[config.mk]
export PLATFORM = ihp-sg13g2
export DESIGN_NAME = pll_lock_ctrl_flat
export DESIGN_NICKNAME = d
export VERILOG_FILES = /design/src/rtl/pll_lock_ctrl_if.sv /design/src/rtl/pll_lock_ctrl.sv /design/src/flat_wrapper.sv
export SDC_FILE = /design/constraint.sdc
export NUM_CORES = 1
export LEC_CHECK = 0
export ABC_AREA = 0
export BUFFER_PORTS_ARGS = -buffer_cell sg13g2_buf_2
export CORE_UTILIZATION = 58
export CTS_CLUSTER_DIAMETER = 100
export CTS_CLUSTER_SIZE = 6
export DETAILED_ROUTE_END_ITERATION = 8
export PLACE_DENSITY_LB_ADDON = 0.15
export REMOVE_ABC_BUFFERS = 1
export SETUP_SLACK_MARGIN = 0.1
export SYNTH_ARGS = -nofsm -noshare
export SYNTH_HDL_FRONTEND = slang
export SYNTH_SLANG_ARGS = --single-unit
export TNS_END_PERCENT = 5
[constraint.sdc]
create_clock -name refclk -period 1.6 [get_ports refclk]
set_input_delay 0.32 -clock refclk [delete_from_list [all_inputs] [get_ports refclk]]
set_output_delay 0.32 -clock refclk [all_outputs]
set_load 0.1 [all_outputs]
[src/rtl/pll_lock_ctrl_if.sv]
// Control/status bundle between the PLL lock sequencer and its environment.
// Optional loss counter signals appear only when PLLCTL_LOSS_CNT_EN is defined.
interface pll_lock_ctrl_if #(
  parameter int RW = 2
);
  logic          extlock;
  logic          restart;
  logic          pll_reset;
  logic          sys_rst;
  logic          locked;
  logic          fail;
  logic [RW-1:0] retry_cnt;
  logic [2:0]    state;
`ifdef PLLCTL_LOSS_CNT_EN
  logic          loss_clr;
  logic [7:0]    loss_cnt;

  modport master (
    output extlock, restart, loss_clr,
    input  pll_reset, sys_rst, locked, fail, retry_cnt, state, loss_cnt
  );
  modport slave (
    input  extlock, restart, loss_clr,
    output pll_reset, sys_rst, locked, fail, retry_cnt, state, loss_cnt
  );
`else
  modport master (
    output extlock, restart,
    input  pll_reset, sys_rst, locked, fail, retry_cnt, state
  );
  modport slave (
    input  extlock, restart,
    output pll_reset, sys_rst, locked, fail, retry_cnt, state
  );
`endif
endinterface

[src/rtl/pll_lock_ctrl.sv]
// PLL power-up sequencer: reset pulse, lock wait with timeout/retry, stability
// qualification and system reset release. Optional lock-loss counter: PLLCTL_LOSS_CNT_EN.
module pll_lock_ctrl #(
  parameter int RST_CYCLES   = 24,
  parameter int LOCK_TIMEOUT = 24000,
  parameter int LOCK_STABLE  = 1024,
  parameter int SYSRST_HOLD  = 16,
  parameter int MAX_RETRY    = 3
) (
  input  logic            refclk,
  input  logic            reset,
  pll_lock_ctrl_if.slave  bus
);
  localparam int RW   = $clog2(MAX_RETRY + 1);
  localparam int CM1  = (RST_CYCLES > LOCK_TIMEOUT) ? RST_CYCLES : LOCK_TIMEOUT;
  localparam int CM2  = (LOCK_STABLE > SYSRST_HOLD) ? LOCK_STABLE : SYSRST_HOLD;
  localparam int CMAX = (CM1 > CM2) ? CM1 : CM2;
  localparam int CW   = $clog2(CMAX + 1);

  localparam logic [CW-1:0] RST_LAST  = CW'(RST_CYCLES - 1);
  localparam logic [CW-1:0] TO_LAST   = CW'(LOCK_TIMEOUT - 1);
  localparam logic [CW-1:0] STB_LAST  = CW'(LOCK_STABLE - 1);
  localparam logic [CW-1:0] HOLD      = CW'(SYSRST_HOLD);
  localparam logic [RW-1:0] RETRY_MAX = RW'(MAX_RETRY);

  typedef enum logic [2:0] {
    S_RST    = 3'd0,
    S_WAIT   = 3'd1,
    S_STABLE = 3'd2,
    S_RUN    = 3'd3,
    S_FAIL   = 3'd4
  } state_t;

  state_t        state_q, state_d;
  logic [CW-1:0] cnt_q, cnt_d;
  logic [RW-1:0] retry_q, retry_d;
  logic          sync_ff1, lock_s;
  logic          pll_reset_q, sys_rst_q, locked_q, fail_q;
  logic          pll_reset_d, sys_rst_d, locked_d, fail_d;

  always_ff @(posedge refclk or posedge reset) begin
    if (reset) begin
      sync_ff1 <= 1'b0;
      lock_s   <= 1'b0;
    end else begin
      sync_ff1 <= bus.extlock;
      lock_s   <= sync_ff1;
    end
  end

  always_comb begin
    state_d = state_q;
    cnt_d   = cnt_q + CW'(1);
    retry_d = retry_q;
    case (state_q)
      S_RST: begin
        if (cnt_q == RST_LAST) state_d = S_WAIT;
      end
      S_WAIT: begin
        if (lock_s) begin
          state_d = S_STABLE;
        end else if (cnt_q == TO_LAST) begin
          if (retry_q < RETRY_MAX) begin
            retry_d = retry_q + RW'(1);
            state_d = S_RST;
          end else begin
            state_d = S_FAIL;
          end
        end
      end
      S_STABLE: begin
        if (!lock_s) state_d = S_WAIT;
        else if (cnt_q == STB_LAST) state_d = S_RUN;
      end
      S_RUN: begin
        // Counter only needs to reach the hold length, then parks there.
        if (cnt_q >= HOLD) cnt_d = cnt_q;
        if (!lock_s) begin
          state_d = S_RST;
          retry_d = '0;
        end
      end
      S_FAIL: begin
        cnt_d = '0;
      end
      default: begin
        state_d = S_RST;
      end
    endcase
    if (bus.restart) begin
      state_d = S_RST;
      retry_d = '0;
    end
    if (bus.restart || (state_d != state_q)) cnt_d = '0;

    // Outputs are registered from the next state so they align with state_q.
    pll_reset_d = (state_d == S_RST) || (state_d == S_FAIL);
    locked_d    = (state_d == S_RUN);
    fail_d      = (state_d == S_FAIL);
    sys_rst_d   = !((state_d == S_RUN) && (cnt_d >= HOLD));
  end

  always_ff @(posedge refclk or posedge reset) begin
    if (reset) begin
      state_q     <= S_RST;
      cnt_q       <= '0;
      retry_q     <= '0;
      pll_reset_q <= 1'b1;
      sys_rst_q   <= 1'b1;
      locked_q    <= 1'b0;
      fail_q      <= 1'b0;
    end else begin
      state_q     <= state_d;
      cnt_q       <= cnt_d;
      retry_q     <= retry_d;
      pll_reset_q <= pll_reset_d;
      sys_rst_q   <= sys_rst_d;
      locked_q    <= locked_d;
      fail_q      <= fail_d;
    end
  end

  assign bus.pll_reset = pll_reset_q;
  assign bus.sys_rst   = sys_rst_q;
  assign bus.locked    = locked_q;
  assign bus.fail      = fail_q;
  assign bus.retry_cnt = retry_q;
  assign bus.state     = state_q;

`ifdef PLLCTL_LOSS_CNT_EN
  logic [7:0] loss_q;

  always_ff @(posedge refclk or posedge reset) begin
    if (reset) begin
      loss_q <= 8'd0;
    end else if (bus.loss_clr) begin
      loss_q <= 8'd0;
    end else if ((state_q == S_RUN) && !lock_s && (loss_q != 8'hFF)) begin
      loss_q <= loss_q + 8'd1;
    end
  end

  assign bus.loss_cnt = loss_q;
`endif
endmodule

[src/flat_wrapper.sv]
// flat-port wrapper written by rule: the top's interface ports become plain ports
module pll_lock_ctrl_flat 
#(
  parameter int RST_CYCLES   = 24,
  parameter int LOCK_TIMEOUT = 24000,
  parameter int LOCK_STABLE  = 1024,
  parameter int SYSRST_HOLD  = 16,
  parameter int MAX_RETRY    = 3
)
  (refclk, reset, bus_extlock, bus_restart, bus_pll_reset, bus_sys_rst, bus_locked, bus_fail, bus_retry_cnt, bus_state);
  pll_lock_ctrl_if #(.RW(($clog2(MAX_RETRY + 1)))) bus_i ();
  input  logic refclk;
  input  logic reset;
  input wire logic [$bits(bus_i.extlock)-1:0] bus_extlock;
  input wire logic [$bits(bus_i.restart)-1:0] bus_restart;
  output wire logic [$bits(bus_i.pll_reset)-1:0] bus_pll_reset;
  output wire logic [$bits(bus_i.sys_rst)-1:0] bus_sys_rst;
  output wire logic [$bits(bus_i.locked)-1:0] bus_locked;
  output wire logic [$bits(bus_i.fail)-1:0] bus_fail;
  output wire logic [$bits(bus_i.retry_cnt)-1:0] bus_retry_cnt;
  output wire logic [$bits(bus_i.state)-1:0] bus_state;
  assign bus_i.extlock = bus_extlock;
  assign bus_i.restart = bus_restart;
  assign bus_pll_reset = bus_i.pll_reset;
  assign bus_sys_rst = bus_i.sys_rst;
  assign bus_locked = bus_i.locked;
  assign bus_fail = bus_i.fail;
  assign bus_retry_cnt = bus_i.retry_cnt;
  assign bus_state = bus_i.state;
  pll_lock_ctrl #(.RST_CYCLES(RST_CYCLES), .LOCK_TIMEOUT(LOCK_TIMEOUT), .LOCK_STABLE(LOCK_STABLE), .SYSRST_HOLD(SYSRST_HOLD), .MAX_RETRY(MAX_RETRY)) u_core (.refclk(refclk), .reset(reset), .bus(bus_i));
endmodule
### Word-level counts from Yosys, hierarchy flattened

Cells that the tools add are included.

* bits in registers: 26
* bits of input ports: 4
* output and inout bits: 9
* word-level logic and storage cells: 54

* $add $sub $neg: 2
* order comparisons: 3
* equality and inequality tests: 14
* multiplexer cells: 18
* reduce and logical (&&, ||, !) cells: 8

Operators by type and width (number)
* >= comparator 15 x 5 -> 1 bit, second input constant: 2
* 2-to-1 mux 15 bit: 2
* case mux 15 bit (2 select lines): 1
* 2-to-1 mux 3 bit: 8
* adder 15 x 1 -> 15 bit, second input constant: 1
* == test 15 x 10 -> 1 bit, second input constant: 1
* == test 15 bit, second input constant: 1
* == test 15 x 5 -> 1 bit, second input constant: 1
* case mux 3 bit (5 select lines): 1
* 2-to-1 mux 2 bit: 5
* == test 3 x 2 -> 1 bit, second input constant: 3
* == test 3 bit, second input constant: 2
* logical NOT 3 bit: 2
* != test 3 x 2 -> 1 bit, second input constant: 2
* != test 3 bit, second input constant: 2
* AND reduction 5 bit: 1
* case mux 2 bit (2 select lines): 1
* == test 3 x 1 -> 1 bit, second input constant: 1
* != test 3 bit: 1
* nonzero test 3 bit: 1
* adder 2 x 1 -> 2 bit, second input constant: 1
* logical OR 1 bit: 2
* < comparator 2 bit, second input constant: 1
* logical AND 1 bit: 1
* logical NOT 1 bit: 1

### Depth between registers and ports, before layout

Gate-level depths: netlist of the first run.

* depth in word-level cells: 12
* depth in mapped cells: 7

### Worst setup path before layout of the first run

OpenSTA, ideal clock, no wires.

* kind: register to register
* start: reg u_core.state_q[2], in the netlist u_core.bus.state[2]
* end: reg u_core.sys_rst_q, in the netlist u_core.bus.sys_rst
* arrival time: 1404 ps
* slack: 73 ps
* cell stages (with the launch flop): 7
* cell sequence: dfrbpq_1 > nand3b_1 > nand4_1 > or2_1 > mux2_1 > and4_1 > a21oi_1

* longest elaborated chain between the ends: 10
* elaborated cells between the ends (all ways): 21

Ends and longest elaborated chain
* from (decl): line pll_lock_ctrl.sv:34 `state_t state_q, state_d;`
* from (signal assigned): line pll_lock_ctrl.sv:113 `state_q <= state_d;`
* 2-to-1 mux 3 bit, on equally long branches: line pll_lock_ctrl.sv:73, pll_lock_ctrl.sv:62
* 2-to-1 mux 3 bit, on equally long branches: line pll_lock_ctrl.sv:72, pll_lock_ctrl.sv:60
* case mux 3 bit (5 select lines): line pll_lock_ctrl.sv:55 `case (state_q)`
* 2-to-1 mux 3 bit: line pll_lock_ctrl.sv:90 `if (bus.restart) begin`
* != test 3 bit: line pll_lock_ctrl.sv:94 `if (bus.restart || (state_d != state_q)) cnt_d = '0;`
* logical OR 1 bit: line pll_lock_ctrl.sv:94
* 2-to-1 mux 15 bit: line pll_lock_ctrl.sv:94
* >= comparator 15 x 5 -> 1 bit: line pll_lock_ctrl.sv:100 `sys_rst_d = !((state_d == S_RUN) && (cnt_d >= HOLD));`
* logical AND 1 bit *: line pll_lock_ctrl.sv:100
* logical NOT 1 bit *: line pll_lock_ctrl.sv:100
* to (signal assigned): line pll_lock_ctrl.sv:117 `sys_rst_q <= sys_rst_d;`
* to (decl): line pll_lock_ctrl.sv:38 `logic pll_reset_q, sys_rst_q, locked_q, fail_q;`

Mark *: on every way between the ends. The rest lies on a longest branch, timed or not.
A chain may end at the register's enable or synchronous reset.

### Final worst setup path of the first run

* start: reg u_core.cnt_q[3]
* end: reg u_core.cnt_q[9]

* longest elaborated chain between the ends: 8
* elaborated cells between the ends (all ways): 17

Ends and longest elaborated chain
* from (decl): line pll_lock_ctrl.sv:35 `logic [CW-1:0] cnt_q, cnt_d;`
* from (signal assigned): line pll_lock_ctrl.sv:114 `cnt_q <= cnt_d;`
* == test 15 x 10 -> 1 bit or == test 15 bit (tied branches): line pll_lock_ctrl.sv:73, pll_lock_ctrl.sv:62
* 2-to-1 mux 3 bit, on equally long branches: line pll_lock_ctrl.sv:73, pll_lock_ctrl.sv:62
* 2-to-1 mux 3 bit, on equally long branches: line pll_lock_ctrl.sv:72, pll_lock_ctrl.sv:60
* case mux 3 bit (5 select lines): line pll_lock_ctrl.sv:55
* 2-to-1 mux 3 bit: line pll_lock_ctrl.sv:90
* != test 3 bit: line pll_lock_ctrl.sv:94
* logical OR 1 bit: line pll_lock_ctrl.sv:94
* 2-to-1 mux 15 bit *: line pll_lock_ctrl.sv:94
* via u_core.cnt_d[9]: line pll_lock_ctrl.sv:35

Mark *: on every way through the listed nets, which the timed path passes. The rest lies on a longest branch.

==> results of run 1 <==
[layout by cell type, fill, tap and decap left out, drive strengths merged]
cell    count
nand3b      3
nand2      13
inv        15
nor3       10
nand3      10
and3        1
nor2b       3
or2         3
mux2        3
nand2b      4
a21o        1
nor4        7
nand4       4
a21oi       6
a22oi       1
and4        2
xnor2       7
and2        5
xor2        5
buf        31
nor2       23
a221oi      2
dfrbpq     25
o21ai       6
[worst paths after layout]
path	start	to	slack (ns)	cells after the start
setup / recovery	u_core.cnt_q[3]$_DFF_PP0_	u_core.cnt_q[9]$_DFF_PP0_	0.17	8
hold / removal	bus_extlock	u_core.sync_ff1$_DFF_PP0_	0.19	1
setup reg to reg	u_core.cnt_q[3]$_DFF_PP0_	u_core.cnt_q[9]$_DFF_PP0_	0.17	8
hold reg to reg	u_core.sync_ff1$_DFF_PP0_	u_core.lock_s$_DFF_PP0_	0.21	0
max in group asynchronous	reset	u_core.cnt_q[9]$_DFF_PP0_	0.84	3
min in group asynchronous	reset	u_core.cnt_q[1]$_DFF_PP0_	0.46	2
[per-layer routing]
metal / global-route usage / part of all wire / up-vias
Metal5: 0 / 0 / -
Metal2: 0.171 / 0.52 / 536
Metal3: 0.0945 / 0.43 / 32
Metal1: - / - / 627
Metal4: 0 / 0.051 / 0
[flip-flops by register name (all words and copies together) (netlist names)]
signal,flops
u_core.bus.locked,1
u_core.bus.pll_reset,1
u_core.bus.retry_cnt,2
u_core.bus.state,3
u_core.bus.sys_rst,1
u_core.cnt_q,15
u_core.lock_s,1
u_core.sync_ff1,1
[metrics by stage]
stage / setup WS, ns / hold slack, ns
floorplan: -0.239 / 0.184
global placement: 0.165 / 0.185
detailed placement: 0.0837 / 0.186
CTS: 0.103 / 0.186
global route: 0.0649 / 0.169
finish: 0.174 / 0.195
[power by group through the flow]
stage               logic [mW]  registers, mW  clock network, mW
finish                  0.0318          0.849              0.196
detailed placement      0.0298          0.867                  0
CTS                     0.0307          0.849              0.203
global placement        0.0284          0.866                  0
global route            0.0359          0.848              0.222
floorplan               0.0183          0.865                  0
[logic make-up after synthesis]
group                  after synthesis  share of synthesized area
flip-flops                          25                      0.490
multiplexers                         3                     0.0218
AND/OR/NAND/NOR                     88                      0.312
buffers and inverters               15                     0.0414
AO/OA/AOI/OAI                       16                     0.0646
XOR/XNOR                            12                     0.0697
[what timing repair did]
action	in CTS	in global routing
setup endpoints to repair	8	16
gates cloned	0	0
setup buffers	1	3
resized for setup	0	4
pin swaps	1	4
[final cells by class]
type | instances | share of cell area
inverters | 12 | 0.0237
clock inverters | 3 | 0.00593
repair buffers | 26 | 0.0804
flip-flops and latches | 25 | 0.445
multi-input cells | 119 | 0.429
clock buffers | 5 | 0.0165
==> reports/metrics.cfg, run 1 <==
[power]
p_int_uw=925
p_comb_frac=0.029
swShare=0.141
clkPwrFrac=0.182
power_switching_uw=152
leakage_nw=85.3
p_per_area_mw_per_mm2=391
totalPowerFinal_mw=1.08
ir_drop_v=0.00334
seqPwrFrac=0.789

[critical_path]
endpoint_kind=flip-flop
path_max_fanout=8
cp_slowest_cell=dfrbpq_1
crit_chain=and4_2 -> nand3_1 -> buf_1 -> o21ai_1 -> a21oi_1 -> a22oi_1 -> buf_4 -> nor2_1
cp.arrival_ns=1.52
critPathMaxStageDelay_ns=0.23
cp_top_family=compound AO/OA/AOI/OAI gates
path_class=flip-flop to flip-flop
worstPathRequired_ns=1.70
crit_buf_inv=2
critPathLaunchType=flip-flop

[layout]
stdcell_count=190
diodes=0
area_growth_pct=10.2
stdcell_area_mm2=0.00275
regArea_mm2=0.00122
final_layout_size_suffix_gt1_frac=0.116
final_nets=193
multiInputGateArea_mm2=0.00118
fill_cells=195
fin_util=0.698

[timing]
fmax_mhz=701
tightest_slew_ns=0.264
relSlewSlack=0.895
clock_skew_ns=0.0105
hold_viol=0
fin_crit_sh=0.891
rsz0062_at_grt=yes
drv_fanout=0
slew_violations=0
finalCriticalPeriod_ns=1.43
setup_violations=0
fin_tns_setup_ns=0

[routing]
initialDrtViolationCount=103
wl_metal2_um=2190
wirelength_um=4190
num_vias=1195
viasPerCell=6.29
wl_metal3_um=1790
wl_per_cell_um=22.1
drc_errors=0
drt_pass1_iterations=4
ant_nets=0
wl_metal4_um=214

[synthesis]
synth.most_common_cell=dfrbpq_1
synth-seq-cells=25
syn_area_mm2=0.00250
ys.flop_type=dfrbpq_1
synthTopCellsByCount=25 x dfrbpq_1, 23 x nor2_1, 13 x nand2_1
synth_top_area_frac=0.490
ys_seq_area_frac=0.490
synth_area_per_cell_um2=15.7
synth.yosys.warnings=1
synth_top_area_cell=dfrbpq_1
synthCells=159
ys_types=26
yosys-top-cells-area=dfrbpq_1 49%, nor2_1 6.7%, xnor2_1 4.1%

[hold_path]
hold_class=input port to flip-flop

[flow_run]
max_cap_violations=0

[place]
io_buffers=12
dpl.hpwl_um=3310
gp_congestion=0.439
placedCellCount=178
placed_area_mm2=0.00264

[global_routing]
grt_util_all_layers=0.0639
gr-total-overflow=0
grt_max_degree=9
antenna_found_initial=0
grt_first_pass_wirelength_um=6910
grt_pass1_vias=1145

[floorplan]
core_area_mm2=0.00395
fp-row-count=16
io_pins=13
die_y_um=101
start_util=0.633
die_area_mm2=0.0101
die_x_um=101
n_tap_cell=0

[clock_network]
h-tree-depth=2
cts.path.max_buffers=2
clk_pin_slew_ns=0.07
cts_tree=built
cts_buffers=5
hold_buffers=0
clockRootBuffer=buf_2
clkSinkCount=25
clock_latency_ns=0.21

[status]
status=completed

No activity file was read; power rests on OpenSTA's default activity.
==> inputs of run 2 (changes only) <==
- PLACE_DENSITY: unset -> 0.8
- PLACE_DENSITY_LB_ADDON: 0.15 -> unset
==> run 2 against run 1 <==
Sequential power is essentially flat. Via count grew 8.2%. Core utilization grew 1.4 points. Largest power group unchanged. Combinational power shrank 1%. Cell count grew 1.1%. Register-to-register slack lost 0.04 ns. Critical path type unchanged. First-iteration DRC count grew 77%. Global-route usage grew 0.064 points. Clock power grew 4%.
==> reports/metrics.cfg, run 2 (same netlist as run 1, synthesis figures left out) <==
[layout]
largest_reg_flops=15  ; unchanged
final_layout_size_suffix_gt1_frac=0.161  ; +0.0457
final_common_cell=nor2_1
largest_register=u_core.cnt_q
final_nets=195  ; +1.0%
fill_cells=187  ; -4.1%
diodes=0  ; unchanged
area_growth_pct=12.4
fin_util=0.711  ; +0.0138
final_cell_mix=23 x nor2_1, 21 x dfrbpq_1, 20 x buf_2, 15 x inv_1, 13 x nand2_1

[clock_network]
clkSinkCount=25  ; unchanged
cts_tree=built
clockRootBuffer=buf_2
cts_buffers=5  ; unchanged
hold_buffers=0  ; unchanged
clk_pin_slew_ns=0.08  ; about the same
cts.path.max_buffers=2  ; unchanged
clock_latency_ns=0.21  ; about the same
h-tree-depth=2  ; unchanged

[critical_path]
startpoint=u_core.cnt_q[3]$_DFF_PP0_
worstPathRequired_ns=1.69  ; about the same
cp.arrival_ns=1.55  ; +0.03 ns
path_class=flip-flop to flip-flop
worstReg2RegStart=u_core.cnt_q[3]$_DFF_PP0_
crit_end=u_core.cnt_q[14]$_DFF_PP0_
reg2reg_depth=8  ; unchanged
path_max_fanout=4  ; -4
reg2reg_to=u_core.cnt_q[14]$_DFF_PP0_
r2r_slack_ns=0.14  ; -0.04 ns
critPathLaunchType=flip-flop
endpoint_kind=flip-flop

[power]
totalPowerFinal_mw=1.09  ; +0.86%
p_per_area_mw_per_mm2=387  ; -1.1%
ir_drop_v=0.00310  ; -7.1%
swShare=0.148  ; +0.00668
leakage_nw=83.9  ; -1.7%
power_switching_uw=161  ; +5.6%
clkPwrFrac=0.188  ; +0.006
p_comb_frac=0.029  ; about the same
p_int_uw=925  ; about the same
seqPwrFrac=0.783  ; -0.006

[timing]
hold_viol=0  ; unchanged
slew_violations=0  ; unchanged
fmax_mhz=683  ; -2.5%
fin_tns_setup_ns=0  ; unchanged
fin_crit_sh=0.915  ; +0.0233
tightest_slew_ns=0.268  ; +0.00439 ns
fin_ws_ns=0.136  ; -0.0373 ns
drv_fanout=0  ; unchanged
finalCriticalPeriod_ns=1.46  ; +0.0373 ns
clock_skew_ns=0.0113  ; +0.000848 ns
rsz0062_at_grt=yes
timing.hold.ws_ns=0.180  ; -0.0148 ns
relSlewSlack=0.893  ; -0.00175
setup_violations=0  ; unchanged

[floorplan]
die_y_um=101  ; unchanged
die_area_mm2=0.0101  ; unchanged
n_tap_cell=0  ; unchanged
die_x_um=101  ; unchanged
core_area_mm2=0.00395  ; unchanged
start_util=0.633  ; unchanged
io_pins=13  ; unchanged
fp-row-count=16  ; unchanged

[routing]
drt_pass1_iterations=4  ; unchanged
wirelength_um=4560  ; +8.8%
wl_per_cell_um=23.8  ; +7.7%
num_vias=1293  ; +8.2%
viasPerCell=6.73  ; +7.1%
wl_metal4_um=355  ; +66%
ant_nets=0  ; unchanged
top_layer=Metal5
drc_errors=0  ; unchanged
wl_metal2_um=2260  ; +3.2%
initialDrtViolationCount=182  ; +77%
wl_metal3_um=1940  ; +8.6%

[place]
io_buffers=12  ; unchanged
dp_slack_ns=0.103  ; +0.0194 ns
gp_congestion=0.451  ; +2.8%
dpl.hpwl_um=3290  ; -0.67%

[global_routing]
grt_pass1_vias=1167  ; +1.9%
gr-total-overflow=0  ; unchanged
antenna_found_initial=0  ; unchanged
grt_max_degree=9  ; unchanged
grt_first_pass_wirelength_um=7030  ; +1.8%
grt_util_all_layers=0.0646  ; +0.000643

[flow_run]
max_cap_violations=0  ; unchanged

[hold_path]
hold_depth=1  ; unchanged
hold_class=input port to flip-flop

[status]
status=completed

-- run 2: worst min-delay path by stage --
stage,from,to,slack [ns]
finish,bus_extlock,u_core.sync_ff1$_DFF_PP0_,0.18
global route,bus_extlock,u_core.sync_ff1$_DFF_PP0_,0.14
CTS,bus_extlock,u_core.sync_ff1$_DFF_PP0_,0.18
detailed placement,u_core.sync_ff1$_DFF_PP0_,u_core.lock_s$_DFF_PP0_,0.19
global placement,u_core.sync_ff1$_DFF_PP0_,u_core.lock_s$_DFF_PP0_,0.18
floorplan,u_core.sync_ff1$_DFF_PP0_,u_core.lock_s$_DFF_PP0_,0.18
-- run 2: cell type report --
class,instances,area [um^2],area share
repair buffers,28,238,0.0846
clock inverters,3,16.3,0.00581
multi-input cells,119,1210,0.432
flip-flops and latches,25,1230,0.439
clock buffers,5,45.4,0.0161
inverters,12,65.3,0.0233
-- run 2: what timing repair did --
action                                  in CTS  in global routing
endpoints found under the setup margin       9                 18
setup buffers                                2                  6
resized for setup                            1                 11
pin swaps                                    0                  5
-- run 2: per-layer routing --
metal,vias to the layer above,global-route usage
Metal3,76,0.0968
Metal4,2,0.00247
Metal1,625,-
Metal5,-,0
Metal2,590,0.168
-- run 2: through the flow --
stage / instances / area (um^2)
after floorplan: 156 / 2460
after global placement: 176 / 2630
after detailed placement: 176 / 2630
after CTS: 186 / 2710
after global routing: 192 / 2810
final: 192 / 2810
-- run 2: worst max-delay path: stages (launching register included) --
cell and delay, ns:
dfrbpq_2 0.22, and4_2 0.21, nand3_1 0.16, buf_2 0.14, nor4_1 0.20, buf_2 0.16, nand2_1 0.08, xor2_1 0.12
nor2_1 0.06
-- run 2: power by group through the flow --
stage	clock [mW]	sequential (mW)	combinational, mW
final	0.204	0.850	0.0314
after global routing	0.235	0.848	0.0353
after floorplan	0	0.865	0.0183
after CTS	0.207	0.848	0.0299
after global placement	0	0.866	0.0286
after detailed placement	0	0.867	0.0293
==> inputs of run 3 (changes only) <==
- CORE_UTILIZATION: 58 -> 57
- PLACE_DENSITY: 0.8 -> 0.79
==> run 3 against run 2 <==
Non-clock buffer count decreased by 1. Count of clock-buffer cells in the layout unchanged. Combinational power decreased by 5%. Critical path type unchanged. Highest routed layer unchanged.
==> reports/metrics.cfg, run 3 (same netlist as run 1, synthesis figures left out) <==
[timing]
timing.hold.ws_ns=0.197  ; +0.0175 ns
fmax_mhz=684  ; about the same
slew_violations=0  ; unchanged
rsz0062_at_grt=yes
finalCriticalPeriod_ns=1.46  ; -0.000992 ns
hold_viol=0  ; unchanged
setup_violations=0  ; unchanged
relSlewSlack=0.895  ; +0.00228
fin_tns_setup_ns=0  ; unchanged
tightest_slew_ns=0.262  ; -0.00571 ns
fin_ws_ns=0.137  ; +0.000992 ns
clock_skew_ns=0.00540  ; -0.00590 ns
drv_fanout=0  ; unchanged
fin_crit_sh=0.914  ; about the same

[critical_path]
critPathMaxStageDelay_ns=0.25  ; +0.03 ns
cp_top_family=simple AND/OR/NAND/NOR gates
critPathLaunchType=flip-flop
path_max_fanout=4  ; unchanged
path_class=flip-flop to flip-flop
endpoint_kind=flip-flop
crit_chain=and4_2 -> nand3_1 -> buf_1 -> nor4_1 -> nand3_1 -> o21ai_1 -> nor2b_1
cp.arrival_ns=1.55  ; about the same
worstPathRequired_ns=1.69  ; about the same
startpoint=u_core.cnt_q[1]$_DFF_PP0_
cpMostUsedCell=nand3_1
cp_slowest_cell=nor4_1
worstReg2RegStart=u_core.cnt_q[1]$_DFF_PP0_
crit_buf_inv=1  ; -1

[layout]
final_cell_mix=25 x dfrbpq_1, 23 x nor2_1, 19 x buf_2, 15 x inv_1
largest_register=u_core.cnt_q
final_nets=194  ; -0.51%
largest_reg_flops=15  ; unchanged
area_growth_pct=10.2
diodes=0  ; unchanged
final_common_cell=dfrbpq_1
final_layout_size_suffix_gt1_frac=0.110  ; -0.0515

[power]
leakage_nw=105  ; +25%
ir_drop_v=0.00300  ; -3.2%
totalPowerFinal_mw=1.07  ; -1.2%
p_per_area_mw_per_mm2=390  ; +0.78%

[place]
dpl.hpwl_um=3140  ; -4.5%
dp_slack_ns=0.0330  ; -0.0700 ns
gp_congestion=0.481  ; +6.6%
io_buffers=12  ; unchanged

[global_routing]
grt_pass1_vias=1192  ; +2.1%
grt_first_pass_wirelength_um=6860  ; -2.5%
antenna_found_initial=0  ; unchanged
grt_util_all_layers=0.0596  ; -0.00500
grt_max_degree=9  ; unchanged
gr-total-overflow=0  ; unchanged

[routing]
wl_metal3_um=1670  ; -14%
ant_nets=0  ; unchanged
viasPerCell=6.39  ; -5.1%
wl_metal2_um=2160  ; -4.6%
initialDrtViolationCount=101  ; -45%
wirelength_um=4080  ; -11%
wl_metal4_um=237  ; -33%
drc_errors=0  ; unchanged
wl_per_cell_um=21.4  ; -10%
drt_pass1_iterations=5  ; +1
num_vias=1221  ; -5.6%

[clock_network]
clk_pin_slew_ns=0.07  ; about the same
clockRootBuffer=buf_2
cts_buffers=5  ; unchanged
clock_latency_ns=0.21  ; about the same
cts_tree=built
cts.path.max_buffers=2  ; unchanged
clkSinkCount=25  ; unchanged
hold_buffers=0  ; unchanged
h-tree-depth=2  ; unchanged

[hold_path]
hp-start=bus_extlock
hold_class=input port to flip-flop

[floorplan]
fp-row-count=17  ; +1
die_y_um=101  ; +0.57%
io_pins=13  ; unchanged
core_area_mm2=0.00423  ; +7.0%
n_tap_cell=0  ; unchanged
start_util=0.591  ; -0.0416
die_area_mm2=0.0102  ; +1.1%
die_x_um=101  ; +0.57%

[flow_run]
max_cap_violations=0  ; unchanged

[status]
status=completed

[run 3: cell types whose count changed in the layout (fill, tap and decap cells not counted), sizes merged]
cell,change
buf,-1
[run 3: through the flow]
stage          area (um^2)  std cells  utilization
2_1_floorplan         2460        156            -
3_3_place_gp          2630        176        0.622
3_5_place_dp          2630        176        0.622
4_1_cts               2700        185        0.638
5_1_grt               2750        191        0.652
6_report              2750        191        0.652
[run 3: cell type report]
type,count,area (um^2)
Clock buffer,5,45.4
Sequential cell,25,1220
Timing Repair Buffer,27,221
Fill cell,212,1470
Clock inverter,3,16.3
Inverter,12,65.3
Multi-Input combinational cell,119,1180
[run 3: worst paths after layout]
kind,to,cells past startpoint,slack (ns)
min,u_core.sync_ff1$_DFF_PP0_,1,0.20
max in group asynchronous,u_core.bus.state[2]$_DFF_PP0_,3,0.83
max,u_core.bus.state[2]$_DFF_PP0_,7,0.14
min in group asynchronous,u_core.cnt_q[12]$_DFF_PP0_,2,0.46
max reg2reg,u_core.bus.state[2]$_DFF_PP0_,7,0.14
min reg2reg,u_core.lock_s$_DFF_PP0_,0,0.20
[run 3: what timing repair did]
item,CTS,global route
setup endpoints to repair,12,16
pin swaps,1,2
gates resized for setup,1,1
setup buffers,1,6
[run 3: metal layers]
| layer | global-route usage | vias up | part of all wire |
|---|---|---|---|
| Metal3 | 0.0857 | 40 | 0.41 |
| Metal2 | 0.158 | 545 | 0.53 |
| Metal1 | - | 630 | - |
| Metal5 | 0 | - | 0.0049 |
| Metal4 | 0.00567 | 6 | 0.058 |
[run 3: worst reg2reg max path: stages (launching register included)]
cell and delay [ns]:
dfrbpq_1 0.23, and4_2 0.22, nand3_1 0.15, buf_1 0.12
nor4_1 0.25, nand3_1 0.16, o21ai_1 0.12, nor2b_1 0.10
[run 3: where the power goes]
group | internal (mW) | switching, mW | total (mW)
logic | 0.0107 | 0.0189 | 0.0297
clock network | 0.0683 | 0.126 | 0.194
registers | 0.844 | 0.00517 | 0.849
total | 0.923 | 0.150 | 1.07
